### config.mk
export PLATFORM = ihp-sg13g2
export DESIGN_NAME = switch_arbiter_flat
export DESIGN_NICKNAME = d
export VERILOG_FILES = /design/src/rtl/switch_arbiter_if.sv /design/src/rtl/switch_arbiter.sv /design/src/flat_wrapper.sv
export SDC_FILE = /design/constraint.sdc
export NUM_CORES = 1
export LEC_CHECK = 0
export ABC_AREA = 1
export BUFFER_PORTS_ARGS = -buffer_cell sg13g2_buf_2
export CORE_AREA = 20 20 144 147
export DETAILED_ROUTE_END_ITERATION = 7
export DIE_AREA = 0 0 164 167
export PLACE_DENSITY = 0.79
export REMOVE_ABC_BUFFERS = 1
export SLEW_MARGIN = 25
export SYNTH_ARGS = -nofsm -noshare
export SYNTH_HDL_FRONTEND = slang
export SYNTH_SLANG_ARGS = --single-unit
### constraint.sdc
create_clock -name clk -period 3.4 [get_ports clk]
set_input_delay 0.68 -clock clk [delete_from_list [all_inputs] [get_ports clk]]
set_output_delay 0.68 -clock clk [all_outputs]
set_load 0.05 [all_outputs]
### src/rtl/switch_arbiter_if.sv
// Request/grant/select bundle between the input-buffer request logic,
// the arbiter and the crossbar of one 5-port router tile.
interface switch_arbiter_if;
    logic [2:0] request_L;
    logic [2:0] request_N;
    logic [2:0] request_E;
    logic [2:0] request_S;
    logic [2:0] request_W;
    logic       grant_L;
    logic       grant_N;
    logic       grant_E;
    logic       grant_S;
    logic       grant_W;
    logic [2:0] sel_L;
    logic [2:0] sel_N;
    logic [2:0] sel_E;
    logic [2:0] sel_S;
    logic [2:0] sel_W;
    logic [4:0] out_busy;

    modport master (
        output request_L, request_N, request_E, request_S, request_W,
        input  grant_L, grant_N, grant_E, grant_S, grant_W,
        input  sel_L, sel_N, sel_E, sel_S, sel_W,
        input  out_busy
    );

    modport slave (
        input  request_L, request_N, request_E, request_S, request_W,
        output grant_L, grant_N, grant_E, grant_S, grant_W,
        output sel_L, sel_N, sel_E, sel_S, sel_W,
        output out_busy
    );
endinterface

### src/rtl/switch_arbiter.sv
// Per-output round-robin arbiter with ownership locking for a 5-port switch.
// Optional hold limit: define SWITCH_ARB_HOLD_LIMIT_EN to enable MAX_HOLD expiry.
module switch_arbiter #(
    parameter int MAX_HOLD = 8
) (
    input  logic           clk,
    input  logic           rst,
    switch_arbiter_if.slave arb
);

    localparam logic [2:0] FREE  = 3'd7;
    localparam logic [2:0] PTR_R = 3'd4;

`ifdef SWITCH_ARB_HOLD_LIMIT_EN
    localparam logic [7:0] HOLD_LIM = 8'(MAX_HOLD);
`endif

    // Input requests, index order L,N,E,S,W
    logic [4:0][2:0] req;
    // rmask[o][i] = input i requests output o
    logic [4:0][4:0] rmask;

    logic [4:0][2:0] owner_q, owner_d;
    logic [4:0][2:0] ptr_q, ptr_d;
    logic [4:0]      grant_q, grant_d;
    logic [4:0]      busy_q, busy_d;
`ifdef SWITCH_ARB_HOLD_LIMIT_EN
    logic [4:0][7:0] cnt_q, cnt_d;
`endif

    assign req = {arb.request_W, arb.request_S, arb.request_E,
                  arb.request_N, arb.request_L};

    // First set bit of m scanning p+1, p+2, ... mod 5; FREE if none
    function automatic logic [2:0] rr_pick(input logic [4:0] m,
                                           input logic [2:0] p);
        logic [3:0] idx;
        logic [2:0] w;
        w = FREE;
        for (int k = 5; k >= 1; k--) begin
            idx = {1'b0, p} + 4'(k);
            if (idx >= 4'd5) idx = idx - 4'd5;
            if (m[idx[2:0]]) w = idx[2:0];
        end
        return w;
    endfunction

    // Decode each input's destination into per-output requester sets
    always_comb begin
        rmask = '0;
        for (int o = 0; o < 5; o++) begin
            for (int i = 0; i < 5; i++) begin
                rmask[o][i] = (req[i] == 3'(o));
            end
        end
    end

    // Per-output ownership update and registered grant/busy next values
    always_comb begin
        logic [4:0] oh;
        logic       held;
        logic [2:0] w;
`ifdef SWITCH_ARB_HOLD_LIMIT_EN
        logic [4:0] others;
        others  = '0;
        cnt_d   = cnt_q;
`endif
        owner_d = owner_q;
        ptr_d   = ptr_q;
        grant_d = '0;
        busy_d  = '0;
        oh      = '0;
        held    = 1'b0;
        w       = FREE;
        for (int o = 0; o < 5; o++) begin
            oh   = 5'b00001 << owner_q[o];
            held = |(rmask[o] & oh);
            if (held) begin
`ifdef SWITCH_ARB_HOLD_LIMIT_EN
                others = rmask[o] & ~oh;
                if (cnt_q[o] >= HOLD_LIM && others != '0) begin
                    w          = rr_pick(others, ptr_q[o]);
                    owner_d[o] = w;
                    ptr_d[o]   = w;
                    cnt_d[o]   = 8'd1;
                end else if (cnt_q[o] != 8'hFF) begin
                    cnt_d[o] = cnt_q[o] + 8'd1;
                end
`endif
            end else begin
                w          = rr_pick(rmask[o], ptr_q[o]);
                owner_d[o] = w;
                if (w != FREE) begin
                    ptr_d[o] = w;
`ifdef SWITCH_ARB_HOLD_LIMIT_EN
                    cnt_d[o] = 8'd1;
`endif
                end else begin
`ifdef SWITCH_ARB_HOLD_LIMIT_EN
                    cnt_d[o] = 8'd0;
`endif
                end
            end
        end
        for (int o = 0; o < 5; o++) begin
            busy_d[o] = (owner_d[o] != FREE);
            for (int i = 0; i < 5; i++) begin
                if (rmask[o][i] && owner_d[o] == 3'(i)) grant_d[i] = 1'b1;
            end
        end
    end

    // State and output registers with synchronous reset
    always_ff @(posedge clk) begin
        if (rst) begin
            owner_q <= {5{FREE}};
            ptr_q   <= {5{PTR_R}};
            grant_q <= '0;
            busy_q  <= '0;
`ifdef SWITCH_ARB_HOLD_LIMIT_EN
            cnt_q   <= '0;
`endif
        end else begin
            owner_q <= owner_d;
            ptr_q   <= ptr_d;
            grant_q <= grant_d;
            busy_q  <= busy_d;
`ifdef SWITCH_ARB_HOLD_LIMIT_EN
            cnt_q   <= cnt_d;
`endif
        end
    end

    assign arb.grant_L  = grant_q[0];
    assign arb.grant_N  = grant_q[1];
    assign arb.grant_E  = grant_q[2];
    assign arb.grant_S  = grant_q[3];
    assign arb.grant_W  = grant_q[4];
    assign arb.sel_L    = owner_q[0];
    assign arb.sel_N    = owner_q[1];
    assign arb.sel_E    = owner_q[2];
    assign arb.sel_S    = owner_q[3];
    assign arb.sel_W    = owner_q[4];
    assign arb.out_busy = busy_q;

endmodule

### src/flat_wrapper.sv
// flat-port wrapper written by rule: the top's interface ports become plain ports
module switch_arbiter_flat 
#(
    parameter int MAX_HOLD = 8
)
  (clk, rst, arb_request_L, arb_request_N, arb_request_E, arb_request_S, arb_request_W, arb_grant_L, arb_grant_N, arb_grant_E, arb_grant_S, arb_grant_W, arb_sel_L, arb_sel_N, arb_sel_E, arb_sel_S, arb_sel_W, arb_out_busy);
  switch_arbiter_if arb_i ();
  input  logic clk;
  input  logic rst;
  input wire logic [$bits(arb_i.request_L)-1:0] arb_request_L;
  input wire logic [$bits(arb_i.request_N)-1:0] arb_request_N;
  input wire logic [$bits(arb_i.request_E)-1:0] arb_request_E;
  input wire logic [$bits(arb_i.request_S)-1:0] arb_request_S;
  input wire logic [$bits(arb_i.request_W)-1:0] arb_request_W;
  output wire logic [$bits(arb_i.grant_L)-1:0] arb_grant_L;
  output wire logic [$bits(arb_i.grant_N)-1:0] arb_grant_N;
  output wire logic [$bits(arb_i.grant_E)-1:0] arb_grant_E;
  output wire logic [$bits(arb_i.grant_S)-1:0] arb_grant_S;
  output wire logic [$bits(arb_i.grant_W)-1:0] arb_grant_W;
  output wire logic [$bits(arb_i.sel_L)-1:0] arb_sel_L;
  output wire logic [$bits(arb_i.sel_N)-1:0] arb_sel_N;
  output wire logic [$bits(arb_i.sel_E)-1:0] arb_sel_E;
  output wire logic [$bits(arb_i.sel_S)-1:0] arb_sel_S;
  output wire logic [$bits(arb_i.sel_W)-1:0] arb_sel_W;
  output wire logic [$bits(arb_i.out_busy)-1:0] arb_out_busy;
  assign arb_i.request_L = arb_request_L;
  assign arb_i.request_N = arb_request_N;
  assign arb_i.request_E = arb_request_E;
  assign arb_i.request_S = arb_request_S;
  assign arb_i.request_W = arb_request_W;
  assign arb_grant_L = arb_i.grant_L;
  assign arb_grant_N = arb_i.grant_N;
  assign arb_grant_E = arb_i.grant_E;
  assign arb_grant_S = arb_i.grant_S;
  assign arb_grant_W = arb_i.grant_W;
  assign arb_sel_L = arb_i.sel_L;
  assign arb_sel_N = arb_i.sel_N;
  assign arb_sel_E = arb_i.sel_E;
  assign arb_sel_S = arb_i.sel_S;
  assign arb_sel_W = arb_i.sel_W;
  assign arb_out_busy = arb_i.out_busy;
  switch_arbiter #(.MAX_HOLD(MAX_HOLD)) u_core (.clk(clk), .rst(rst), .arb(arb_i));
endmodule
# ---- Word-level counts from Yosys, hierarchy flattened
# Cells that the tools add are included.
dict set report totals {
  regBits 40
  word_cells 382
}
dict set report op_classes {
  eq_ne 50
  magnitude_cmp 50
  shift 5
  n_reduce_logical 45
  bitwise 10
  mux 160
  add_sub_neg 50
}
# cell count
set ops {}
lappend ops {{2-to-1 mux 3 bit} 85}
lappend ops {{>= comparator 4 x 3 -> 1 bit, second input constant} 25}
lappend ops {{less-than comparator 3 x 4 -> 1 bit, second input constant} 25}
lappend ops {{binary-select mux 1 bit (select 3 bit)} 25}
lappend ops {{subtractor 3 bit, second input constant} 25}
lappend ops {{equality test 3 x 2 -> 1 bit, second input constant} 20}
lappend ops {{2-to-1 mux 1 bit} 50}
lappend ops {{adder 3 x 2 -> 4 bit, second input constant} 10}
lappend ops {{adder 3 x 3 -> 4 bit, second input constant} 10}
lappend ops {{equality test 3 x 1 -> 1 bit, second input constant} 10}
lappend ops {{equality test 3 bit, second input constant} 10}
lappend ops {{zero test 3 bit} 10}
lappend ops {{inequality test 3 bit, second input constant} 10}
lappend ops {{bitwise AND 5 bit} 5}
lappend ops {{logical AND 1 bit} 25}
lappend ops {{OR reduction 5 bit} 5}
lappend ops {{<< shifter 1 x 3 -> 5 bit, first input constant} 5}
lappend ops {{adder 3 x 1 -> 4 bit, second input constant} 5}
lappend ops {{AND reduction 2 bit} 5}
lappend ops {{NOT 1 bit} 5}

# ---- Longest topological paths before layout
# Gate-level depths: netlist of the first run.
dict set report logic_depth {
  ltp_word 20
  mapped_depth 25
  ltp_nobuf 24
}

# ---- Least setup slack after synthesis of the first run
# OpenSTA, ideal clock, no wires.
dict set report synth_timing {
  path_type {input port to flip-flop}
  startpoint {in arb_request_W[0]}
  endpoint {reg u_core.grant_q[0]}
  setup_ns 0.119
  path_stages 15
  required_time_ns 3.281
  arrival_ns 1.887
  path_slack_ns 1.395
  path_cell_list {buf_2 > nor3_2 > inv_1 > nor2_1 > nor3_1 > nor2_2 > a21oi_1 > o21ai_1 > nand2_2 > o21ai_1 > inv_1 > nand4_1 > nand2_1 > nor3_2 > nor2b_2}
}
dict set report synth_between {
  elab_chain_len 17
  word_cells_on_any_way 115
}
# element line
set synth_rtl {}
lappend synth_rtl {{from (decl)} flat_wrapper.sv:14} ;# input wire logic [$bits(arb_i.request_W)-1:0] arb_request_W;
lappend synth_rtl {{zero test 3 bit} switch_arbiter.sv:53} ;# rmask[o][i] = (req[i] == 3'(o));
lappend synth_rtl {{binary-select mux 1 bit (select 3 bit)} switch_arbiter.sv:43} ;# if (m[idx[2:0]]) w = idx[2:0];
lappend synth_rtl {{2-to-1 mux 1 bit (implied by the code)} switch_arbiter.sv:43}
lappend synth_rtl {{2-to-1 mux 3 bit (5 in a row)} switch_arbiter.sv:43}
lappend synth_rtl {{2-to-1 mux 3 bit (2 in a row)} switch_arbiter.sv:78} ;# if (held) begin
lappend synth_rtl {{zero test 3 bit} switch_arbiter.sv:108} ;# if (rmask[o][i] && owner_d[o] == 3'(i)) grant_d[i] = 1'b1;
lappend synth_rtl {{logical AND 1 bit} switch_arbiter.sv:108}
lappend synth_rtl {{2-to-1 mux 1 bit (4 in a row)} switch_arbiter.sv:108}
lappend synth_rtl {{2-to-1 mux 1 bit *} switch_arbiter.sv:108}
lappend synth_rtl {{to (signal assigned)} switch_arbiter.sv:126} ;# grant_q <= grant_d;
lappend synth_rtl {{to (decl)} switch_arbiter.sv:25} ;# logic [4:0] grant_q, grant_d;
# Every way passes the cells marked *; elsewhere a longest branch is shown, timed or not. The select of a mux whose other input is x is not followed.
# A chain may end at the register's enable or synchronous reset.

# ---- Final worst setup path of the first run
dict set report layout_timing {
  startpoint {in arb_request_N[1]}
  endpoint {reg u_core.grant_q[0]}
}
dict set report layout_between {
  elab_chain_len 17
  word_cells_on_any_way 115
}
# element line
set layout_rtl {}
lappend layout_rtl {{from (decl)} flat_wrapper.sv:11} ;# input wire logic [$bits(arb_i.request_N)-1:0] arb_request_N;
lappend layout_rtl {{zero test 3 bit} switch_arbiter.sv:53}
lappend layout_rtl {{binary-select mux 1 bit (select 3 bit)} switch_arbiter.sv:43}
lappend layout_rtl {{2-to-1 mux 1 bit (implied by the code)} switch_arbiter.sv:43}
lappend layout_rtl {{2-to-1 mux 3 bit (5 in a row)} switch_arbiter.sv:43}
lappend layout_rtl {{2-to-1 mux 3 bit (2 in a row)} switch_arbiter.sv:78}
lappend layout_rtl {{zero test 3 bit} switch_arbiter.sv:108}
lappend layout_rtl {{logical AND 1 bit} switch_arbiter.sv:108}
lappend layout_rtl {{2-to-1 mux 1 bit (4 in a row)} switch_arbiter.sv:108}
lappend layout_rtl {{2-to-1 mux 1 bit *} switch_arbiter.sv:108}
# Marked as above.

==> impl_metrics.tcl, run 1 <==
set metrics [dict create \
    outcome "finished, final reports clean" \
    antenna_found_initial 0 \
    wl_metal4_um 774 \
    yosys_warnings 1 \
    synth_cells 893 \
    path_cells "buf_2, inv_1, nor3_1, inv_1, nand2_1, o21ai_1, o21ai_1, nand2_1, nand2_1, inv_1, nand3_1, nand3_1, nand2_2, nand4_1, nand2_1, nor3_2, nor2b_2" \
    wl_um 18500 \
    wire_per_inst_um 19.2 \
    avgSynthCellArea_sq_um 10.1 \
    synth_area_sq_um 9060 \
    drive_gt1_share_pct 13.0 \
    postCtsSetupRepairBufs 0 \
    worstPathMaxFanout 6 \
    maxSlewViolCount 0 \
    drt_first_pass_iters 4 \
    fin_skew_ns 0.00624 \
    clockRootBuffer "buf_4" \
    fin_crit_ns 2.32 \
    vias 5602 \
    period_share_pct 68.3 \
    maxCapViolCount 0 \
    synth_cell_types 32 \
    criticalPathCategory "in2reg" \
    cp_common_cell "nand2_1" \
    die_h_um 167 \
    pre_cts_ws_ns 0.873 \
    rows 32 \
    cp-start-kind "input pin" \
    cts.sinks 40 \
    worstPathRequired_ns 3.51 \
    tns_ns 0 \
    dieArea_sq_um 27400 \
    grt_pass1_wl_um 30000 \
    wl_metal3_um 8520 \
    num_antenna_cells 0 \
    port_buffers 41 \
    syn2layout_area_growth_pct 5.31 \
    clk_pin_slew_ns 0.05 \
    top_layer_used "Metal5" \
    overflow 0 \
    hold_class "reg2reg" \
    maxSlewHeadroom_pct 81.2 \
    drt-vias-per-instance 5.80 \
    drv_fanout 0 \
    setup_slack_ns 1.08 \
    cp.arrival_ns 2.43 \
    final_antenna_net_count 0 \
    ys_seq_area_share_pct 21.6 \
    final_nets 985 \
    reg2reg_depth 14 \
    cts_buffers 9 \
    place.detailed.hpwl_um 15400 \
    gr-usage-all-layers_pct 9.14 \
    finalWeightedCongestion 0.519 \
    floorplan.die.width_um 164 \
    coreArea_sq_um 15000 \
    slowest_stage "nor3_1" \
    synth-seq-cells 40 \
    io_pins 42 \
    start_util_pct 60.5 \
    route.layer.metal2.wl_um 9240 \
    htreeDepth 3 \
    drc 0 \
    grt_max_degree 9 \
    slowest_delay_ns 0.37 \
    drt_iter0_drc 424 \
    clk_latency_ns 0.23 \
    nWellTaps 0 \
    max_freq_ghz 0.431 \
    rsz0062_at_grt "false" \
    cts_tree "built" \
    setup_violations 0 \
    cts_resized 0 \
    cts_buffer_depth 2 \
    whs_path_depth 2 \
    cts_hold_buf 0 \
    worstMarginPinSlew_ns 0.472 \
    grt_pass1_vias 5379 \
    finalHoldViolations 0 \
    crit_path_end_kind "flop" \
]
[cell families after synthesis]
family	count (synthesis)	share of synthesized area (%)
buffers and inverters	151	12.1
AOI/OAI and AO/OA	126	13.4
other	1	0.0801
xor gates and xnor gates	9	1.44
DFF	40	21.6
and+or+nand+nor	566	51.3
[stage by stage]
| step | hold slack, ns | utilization [%] | cells | instance area, sq um |
|---|---|---|---|---|
| 2_1_floorplan | 0.362 | - | 906 | 8960 |
| 3_3_place_gp | 0.303 | 62.8 | 957 | 9410 |
| 3_5_place_dp | 0.310 | 62.8 | 957 | 9410 |
| 4_1_cts | 0.323 | 63.7 | 966 | 9540 |
| 5_1_grt | 0.341 | 63.7 | 966 | 9540 |
| 6_report | 0.324 | 63.7 | 966 | 9540 |
[worst paths after layout]
path                         start                 to  slack (ns)
setup / recovery  arb_request_N[1]  u_core.grant_q[0]        1.08
hold / removal     u_core.ptr_q[4]    u_core.ptr_q[4]        0.32
setup reg to reg   u_core.ptr_q[6]  u_core.grant_q[0]        1.34
hold reg to reg    u_core.ptr_q[4]    u_core.ptr_q[4]        0.32
[metal layers]
layer	vias to the layer above	global-route usage (%)
Metal5	-	0
Metal4	2	0
Metal3	150	15.1
Metal2	2501	22.2
Metal1	2949	-
[worst max-delay path: cells and delay by family]
kind,cells,cell delay (ns)
AOI/OAI and AO/OA,2,0.17
buffers and inverters,4,0.35
and+or+nand+nor,11,1.23
[state kept, by name, summed over array words and instances (netlist names)]
| register | cells |
|---|---|
| u_core.arb.out_busy | 5 |
| u_core.arb.sel_E | 3 |
| u_core.arb.sel_L | 3 |
| u_core.arb.sel_N | 3 |
| u_core.arb.sel_S | 3 |
| u_core.arb.sel_W | 3 |
| u_core.grant_q | 5 |
| u_core.ptr_q | 15 |
[cell usage after synthesis]
cell | number | share of area, %
buf_2 | 4 | 0.40
dfrbpq_1 | 40 | 22
nand2_2 | 36 | 4.3
nor3_1 | 27 | 2.7
nor2b_1 | 10 | 1.0
nand2_1 | 279 | 22
nor2_1 | 86 | 6.9
inv_1 | 108 | 6.5
a21oi_1 | 60 | 6.0
a21o_1 | 6 | 0.84
xnor2_1 | 7 | 1.1
inv_2 | 15 | 1.2
buf_8 | 7 | 1.8
nor2_2 | 7 | 0.84
and2_1 | 3 | 0.30
nor3_2 | 6 | 1.1
nand3_1 | 65 | 6.5
nand2b_2 | 2 | 0.32
nand2b_1 | 27 | 2.7
nor2b_2 | 4 | 0.56
buf_4 | 4 | 0.64
a21oi_2 | 4 | 0.64
o21ai_1 | 50 | 5.0
nand3b_1 | 2 | 0.28
tiehi | 1 | 0.080
xor2_1 | 2 | 0.32
a22oi_1 | 1 | 0.12
a221oi_1 | 5 | 0.80
buf_16 | 1 | 0.50
inv_4 | 2 | 0.24
nand4_1 | 12 | 1.4
buf_1 | 10 | 0.80
[cells in the final DEF (no fill, tap or decap), drive strengths merged, types with 2 or more instances in the layout]
master	netlist	routed
a21oi	64	64
xor2	2	2
nor2b	14	14
nor3	33	33
a21o	6	6
nand2b	29	29
nand3b	2	2
nor2	93	93
a221oi	5	5
and2	3	3
nand4	12	12
nand2	315	315
xnor2	7	7
nand3	65	65
o21ai	50	50
buf	26	60
tiehi	1	40
inv	125	125
dfrbpq	40	40
[layout make-up]
type	count	area, sq um
clock buffers	9	131
fillers	932	5440
inverters	125	719
multi-input cells	701	5990
flip-flops and latches	40	1960
tie cells	40	290
repair buffers	51	445
Power of run 1 is not shown: default switching activity piles up to over one toggle a cycle in this logic, so the estimate is an artifact.
==> run 2: changes to the inputs <==
==> constraint.sdc (replaced) <==
create_clock -name clk -period 2.4 [get_ports clk]
set_input_delay 0.48 -clock clk [delete_from_list [all_inputs] [get_ports clk]]
set_output_delay 0.48 -clock clk [all_outputs]
set_load 0.05 [all_outputs]
==> run 2 against run 1 <==
Against the previous run: die area is the same; critical path depth rose by 2; count of clock-buffer cells in the layout stayed put; cell count grew 2.1%; cell area is 1.5% higher; clock skew is 0.0022 ns higher; wire length is 1.1% higher; hold slack got worse by 0.0094 ns; worst setup slack worse by 0.71 ns; first-iteration DRC count down 31%; register-to-register slack got worse by 0.97 ns; core utilization grew 0.97 points.
==> impl_metrics.tcl, run 2 (same netlist as run 1, synthesis figures left out) <==
set metrics [dict create \
    maxCapViolCount 0 \
    clk_latency_ns 0.23 \
    start_util_pct 60.5 \
    clockRootBuffer "buf_4" \
    syn2layout_area_growth_pct 6.91 \
    postCtsSetupRepairBufs 0 \
    dieArea_sq_um 27400 \
    die_h_um 167 \
    final_cell_mix "279 x nand2_1, 108 x inv_1, 86 x nor2_1" \
    crit_path_end_kind "flop" \
    wl_um 18700 \
    drv_fanout 0 \
    grt_pass1_vias 5297 \
    cts_tree "built" \
    cts_buffers 9 \
    io_pins 42 \
    final_nets 1005 \
    overflow 0 \
    cp.arrival_ns 2.14 \
    rows 32 \
    htreeDepth 3 \
    drt_iter0_drc 292 \
    finalHoldViolations 0 \
    period_share_pct 84.7 \
    coreArea_sq_um 15000 \
    finalWeightedCongestion 0.529 \
    worstMarginPinSlew_ns 0.377 \
    setup_violations 0 \
    rsz0062_at_grt "false" \
    wl_metal3_um 8330 \
    cts_resized 0 \
    drt-vias-per-instance 5.67 \
    wl_metal4_um 911 \
    top_register "u_core.ptr_q" \
    route.layer.metal2.wl_um 9460 \
    outcome "finished, final reports clean" \
    grt_max_degree 9 \
    maxSlewViolCount 0 \
    dp_cells 977 \
    worstPathRequired_ns 2.51 \
    drive_gt1_share_pct 12.8 \
    wire_per_inst_um 19.0 \
    reg2reg_slack_ns 0.37 \
    criticalPathCategory "reg2reg" \
    fin_skew_ns 0.00843 \
    hold_class "reg2reg" \
    drc 0 \
    cts_hold_buf 0 \
    worstPathMaxFanout 8 \
    maxSlewHeadroom_pct 85.0 \
    cp-start-kind "flop" \
    antenna_found_initial 0 \
    max_freq_ghz 0.492 \
    nWellTaps 0 \
    final_common_cell "nand2_1" \
    grt_pass1_wl_um 30700 \
    place.detailed.hpwl_um 15600 \
    fin_crit_ns 2.03 \
    cts.sinks 40 \
    final_cells 986 \
    clk_pin_slew_ns 0.04 \
    tns_ns 0 \
    vias 5589 \
    port_buffers 41 \
    gr-usage-all-layers_pct 9.37 \
    num_antenna_cells 0 \
    largest_register_ffs 15 \
    drt_first_pass_iters 5 \
    cts_buffer_depth 2 \
    floorplan.die.width_um 164 \
    final_antenna_net_count 0 \
]
## run 2: cell count changes in the layout (fill, tap and decap cells not counted), sizes merged
cell and delta:
buf +20
## run 2: worst paths after layout
kind / end / cells past startpoint / startpoint
max reg2reg: u_core.grant_q[4] / 19 / u_core.ptr_q[13]
min: u_core.ptr_q[4] / 2 / u_core.ptr_q[4]
min reg2reg: u_core.ptr_q[4] / 2 / u_core.ptr_q[4]
max: u_core.grant_q[4] / 19 / u_core.ptr_q[13]
## run 2: worst max-delay path: stages, from the launching register on
cell and delay (ns):
dfrbpq_1 0.30, inv_4 0.05, buf_1 0.13, nor2_1 0.17, inv_1 0.10, o21ai_1 0.07, a21oi_1 0.07, nand2_2 0.05
nand2_1 0.05, o21ai_1 0.08, nand3_1 0.15, nand3_1 0.07, nand2_1 0.12, nor2_1 0.10, nor2b_2 0.07, inv_1 0.04
nand4_1 0.13, nand2_1 0.06, nor3_1 0.05, nor2b_2 0.05
## run 2: layout make-up
cell class	instances	area, sq um
fillers	890	5300
multi-input cells	701	5990
tie cells	40	290
flip-flops and latches	40	1960
inverters	125	719
repair buffers	71	590
clock buffers	9	131
## run 2: routing by layer
layer / global-route usage (%) / share of wire, %
Metal5: 0 / 0.24
Metal4: 0 / 4.9
Metal3: 15.0 / 44
Metal2: 23.3 / 50
## run 2: stage by stage
step | utilization [%] | setup WS, ns | area (sq um) | hold slack [ns]
after floorplan | - | 0.602 | 8960 | 0.362
after global placement | 63.8 | 0.218 | 9550 | 0.296
after detailed placement | 63.8 | 0.211 | 9550 | 0.300
after CTS | 64.6 | 0.433 | 9680 | 0.313
after global routing | 64.6 | 0.160 | 9680 | 0.344
final | 64.6 | 0.366 | 9680 | 0.315
Power of run 2 is left out for the same reason.
==> run 3: changes to the inputs <==
==> constraint.sdc (replaced) <==
create_clock -name clk -period 2.1 [get_ports clk]
set_input_delay 0.42 -clock clk [delete_from_list [all_inputs] [get_ports clk]]
set_output_delay 0.42 -clock clk [all_outputs]
set_load 0.05 [all_outputs]
==> run 3 against run 2 <==
Against the previous run: core utilization grew 2.1 points; clock skew shrank 0.00093 ns; count of clock-buffer cells in the layout is the same; cell count grew 3.9%; critical path depth shrank 1; cell area grew 3.3%; flip-flop and latch count is the same; non-clock buffer count grew 38; worst setup slack lost 0.18 ns; wire length grew 0.20%; via count grew 1.7%; sequential share of layout area shrank 0.61 points; critical endpoint unchanged; largest cell class unchanged; highest routed layer unchanged.
==> impl_metrics.tcl, run 3 (same netlist as run 1, synthesis figures left out) <==
set metrics [dict create \
    outcome "finished, final reports clean" \
    top_register "u_core.ptr_q" \
    criticalPathCategory "reg2reg" \
    worstPathMaxFanout 8 \
    dieArea_sq_um 27400 \
    clk_pin_slew_ns 0.05 \
    wire_per_inst_um 18.3 \
    max_freq_ghz 0.523 \
    slowest_delay_ns 0.29 \
    cts_buffer_depth 2 \
    grt_pass1_vias 5493 \
    die_h_um 167 \
    vias 5683 \
    port_buffers 41 \
    io_pins 42 \
    drive_gt1_share_pct 13.8 \
    nWellTaps 0 \
    crit_path_end_kind "flop" \
    gr-usage-all-layers_pct 9.37 \
    start_util_pct 60.5 \
    num_antenna_cells 0 \
    grt_max_degree 9 \
    worstPathRequired_ns 2.22 \
    grt_pass1_wl_um 30800 \
    drc 0 \
    maxCapViolCount 0 \
    drt-vias-per-instance 5.55 \
    finalHoldViolations 0 \
    drt_first_pass_iters 4 \
    syn2layout_area_growth_pct 10.5 \
    cp-start-kind "flop" \
    period_share_pct 91.0 \
    cts.sinks 40 \
    worstMarginPinSlew_ns 0.275 \
    hold_class "reg2reg" \
    finalWeightedCongestion 0.504 \
    cp_common_cell "nand2_1" \
    final_antenna_net_count 0 \
    cts_buffers 9 \
    crit_buf_inv 3 \
    setup_violations 0 \
    placed_area_sq_um 9850 \
    floorplan.die.width_um 164 \
    cp.arrival_ns 2.03 \
    wl_um 18800 \
    slowest_stage "dfrbpq_1" \
    clk_latency_ns 0.23 \
    maxSlewViolCount 0 \
    rsz0062_at_grt "false" \
    final_nets 1043 \
    overflow 0 \
    maxSlewHeadroom_pct 89.0 \
    path_delay_family "simple AND/OR/NAND/NOR gates" \
    largest_register_ffs 15 \
    stdcell_area_sq_um 10000 \
    rows 32 \
    path_cells "xor2_1, inv_2, nor2_2, inv_2, a21oi_1, nand2_2, nand2_1, o21ai_1, nand3_1, nand3_1, nand2_1, nor2_1, nor2b_2, inv_1, nand4_1, nand2_1, nor3_1, nor2b_2" \
    drv_fanout 0 \
    cts_tree "built" \
    clockRootBuffer "buf_4" \
    antenna_found_initial 0 \
    drt_iter0_drc 367 \
    fin_crit_ns 1.91 \
    fin_skew_ns 0.00749 \
    htreeDepth 3 \
    coreArea_sq_um 15000 \
    final_common_cell "nand2_1" \
    cts_hold_buf 0 \
    place.detailed.hpwl_um 15800 \
    final_cell_mix "279 x nand2_1, 108 x inv_1, 85 x nor2_1" \
]
## run 3: cell types whose count changed in the layout (fill, tap and decap cells not counted), sizes merged
cell,change
buf,+38
## run 3: final cells by class
class	instances	area, sq um
Clock buffer	9	131
Fill cell	917	4980
Inverter	125	719
Multi-Input combinational cell	701	6000
Sequential cell	40	1960
Tie cell	40	290
Timing Repair Buffer	109	904
## run 3: final timing paths
check / start / endpoint / slack [ns] / depth (start not counted)
setup / recovery: u_core.ptr_q[14] / u_core.grant_q[4] / 0.19 / 18
hold / removal: u_core.ptr_q[4] / u_core.ptr_q[4] / 0.39 / 2
setup reg to reg: u_core.ptr_q[14] / u_core.grant_q[4] / 0.19 / 18
hold reg to reg: u_core.ptr_q[4] / u_core.ptr_q[4] / 0.39 / 2
## run 3: routing by layer
metal	routed length [um]	track usage [%]
Metal5	26	0
Metal4	731	0.0811
Metal3	8320	15.3
Metal2	9700	22.9
## run 3: tightest hold or removal path: stages, from the launching register on
cell	delay, ns
dfrbpq_1	0.23
o21ai_1	0.06
a21oi_1	0.06
## run 3: timing repair
action	CTS	global route
resized for setup	0	3
setup buffers	0	2
endpoints found under the setup margin	0	3
## run 3: metrics by stage
step | hold slack, ns | setup WS (ns) | setup TNS, ns | util (%) | cells
after global routing | 0.384 | 0.00101 | 0 | 66.8 | 1024
after CTS | 0.384 | 0.210 | 0 | 66.6 | 1022
after detailed placement | 0.376 | -0.0273 | -0.0591 | 65.8 | 1013
final | 0.388 | 0.189 | 0 | 66.8 | 1024
after global placement | 0.376 | -0.0372 | -0.0641 | 65.8 | 1013
after floorplan | 0.362 | 0.362 | 0 | - | 906
Power of run 3 is left out for the same reason.
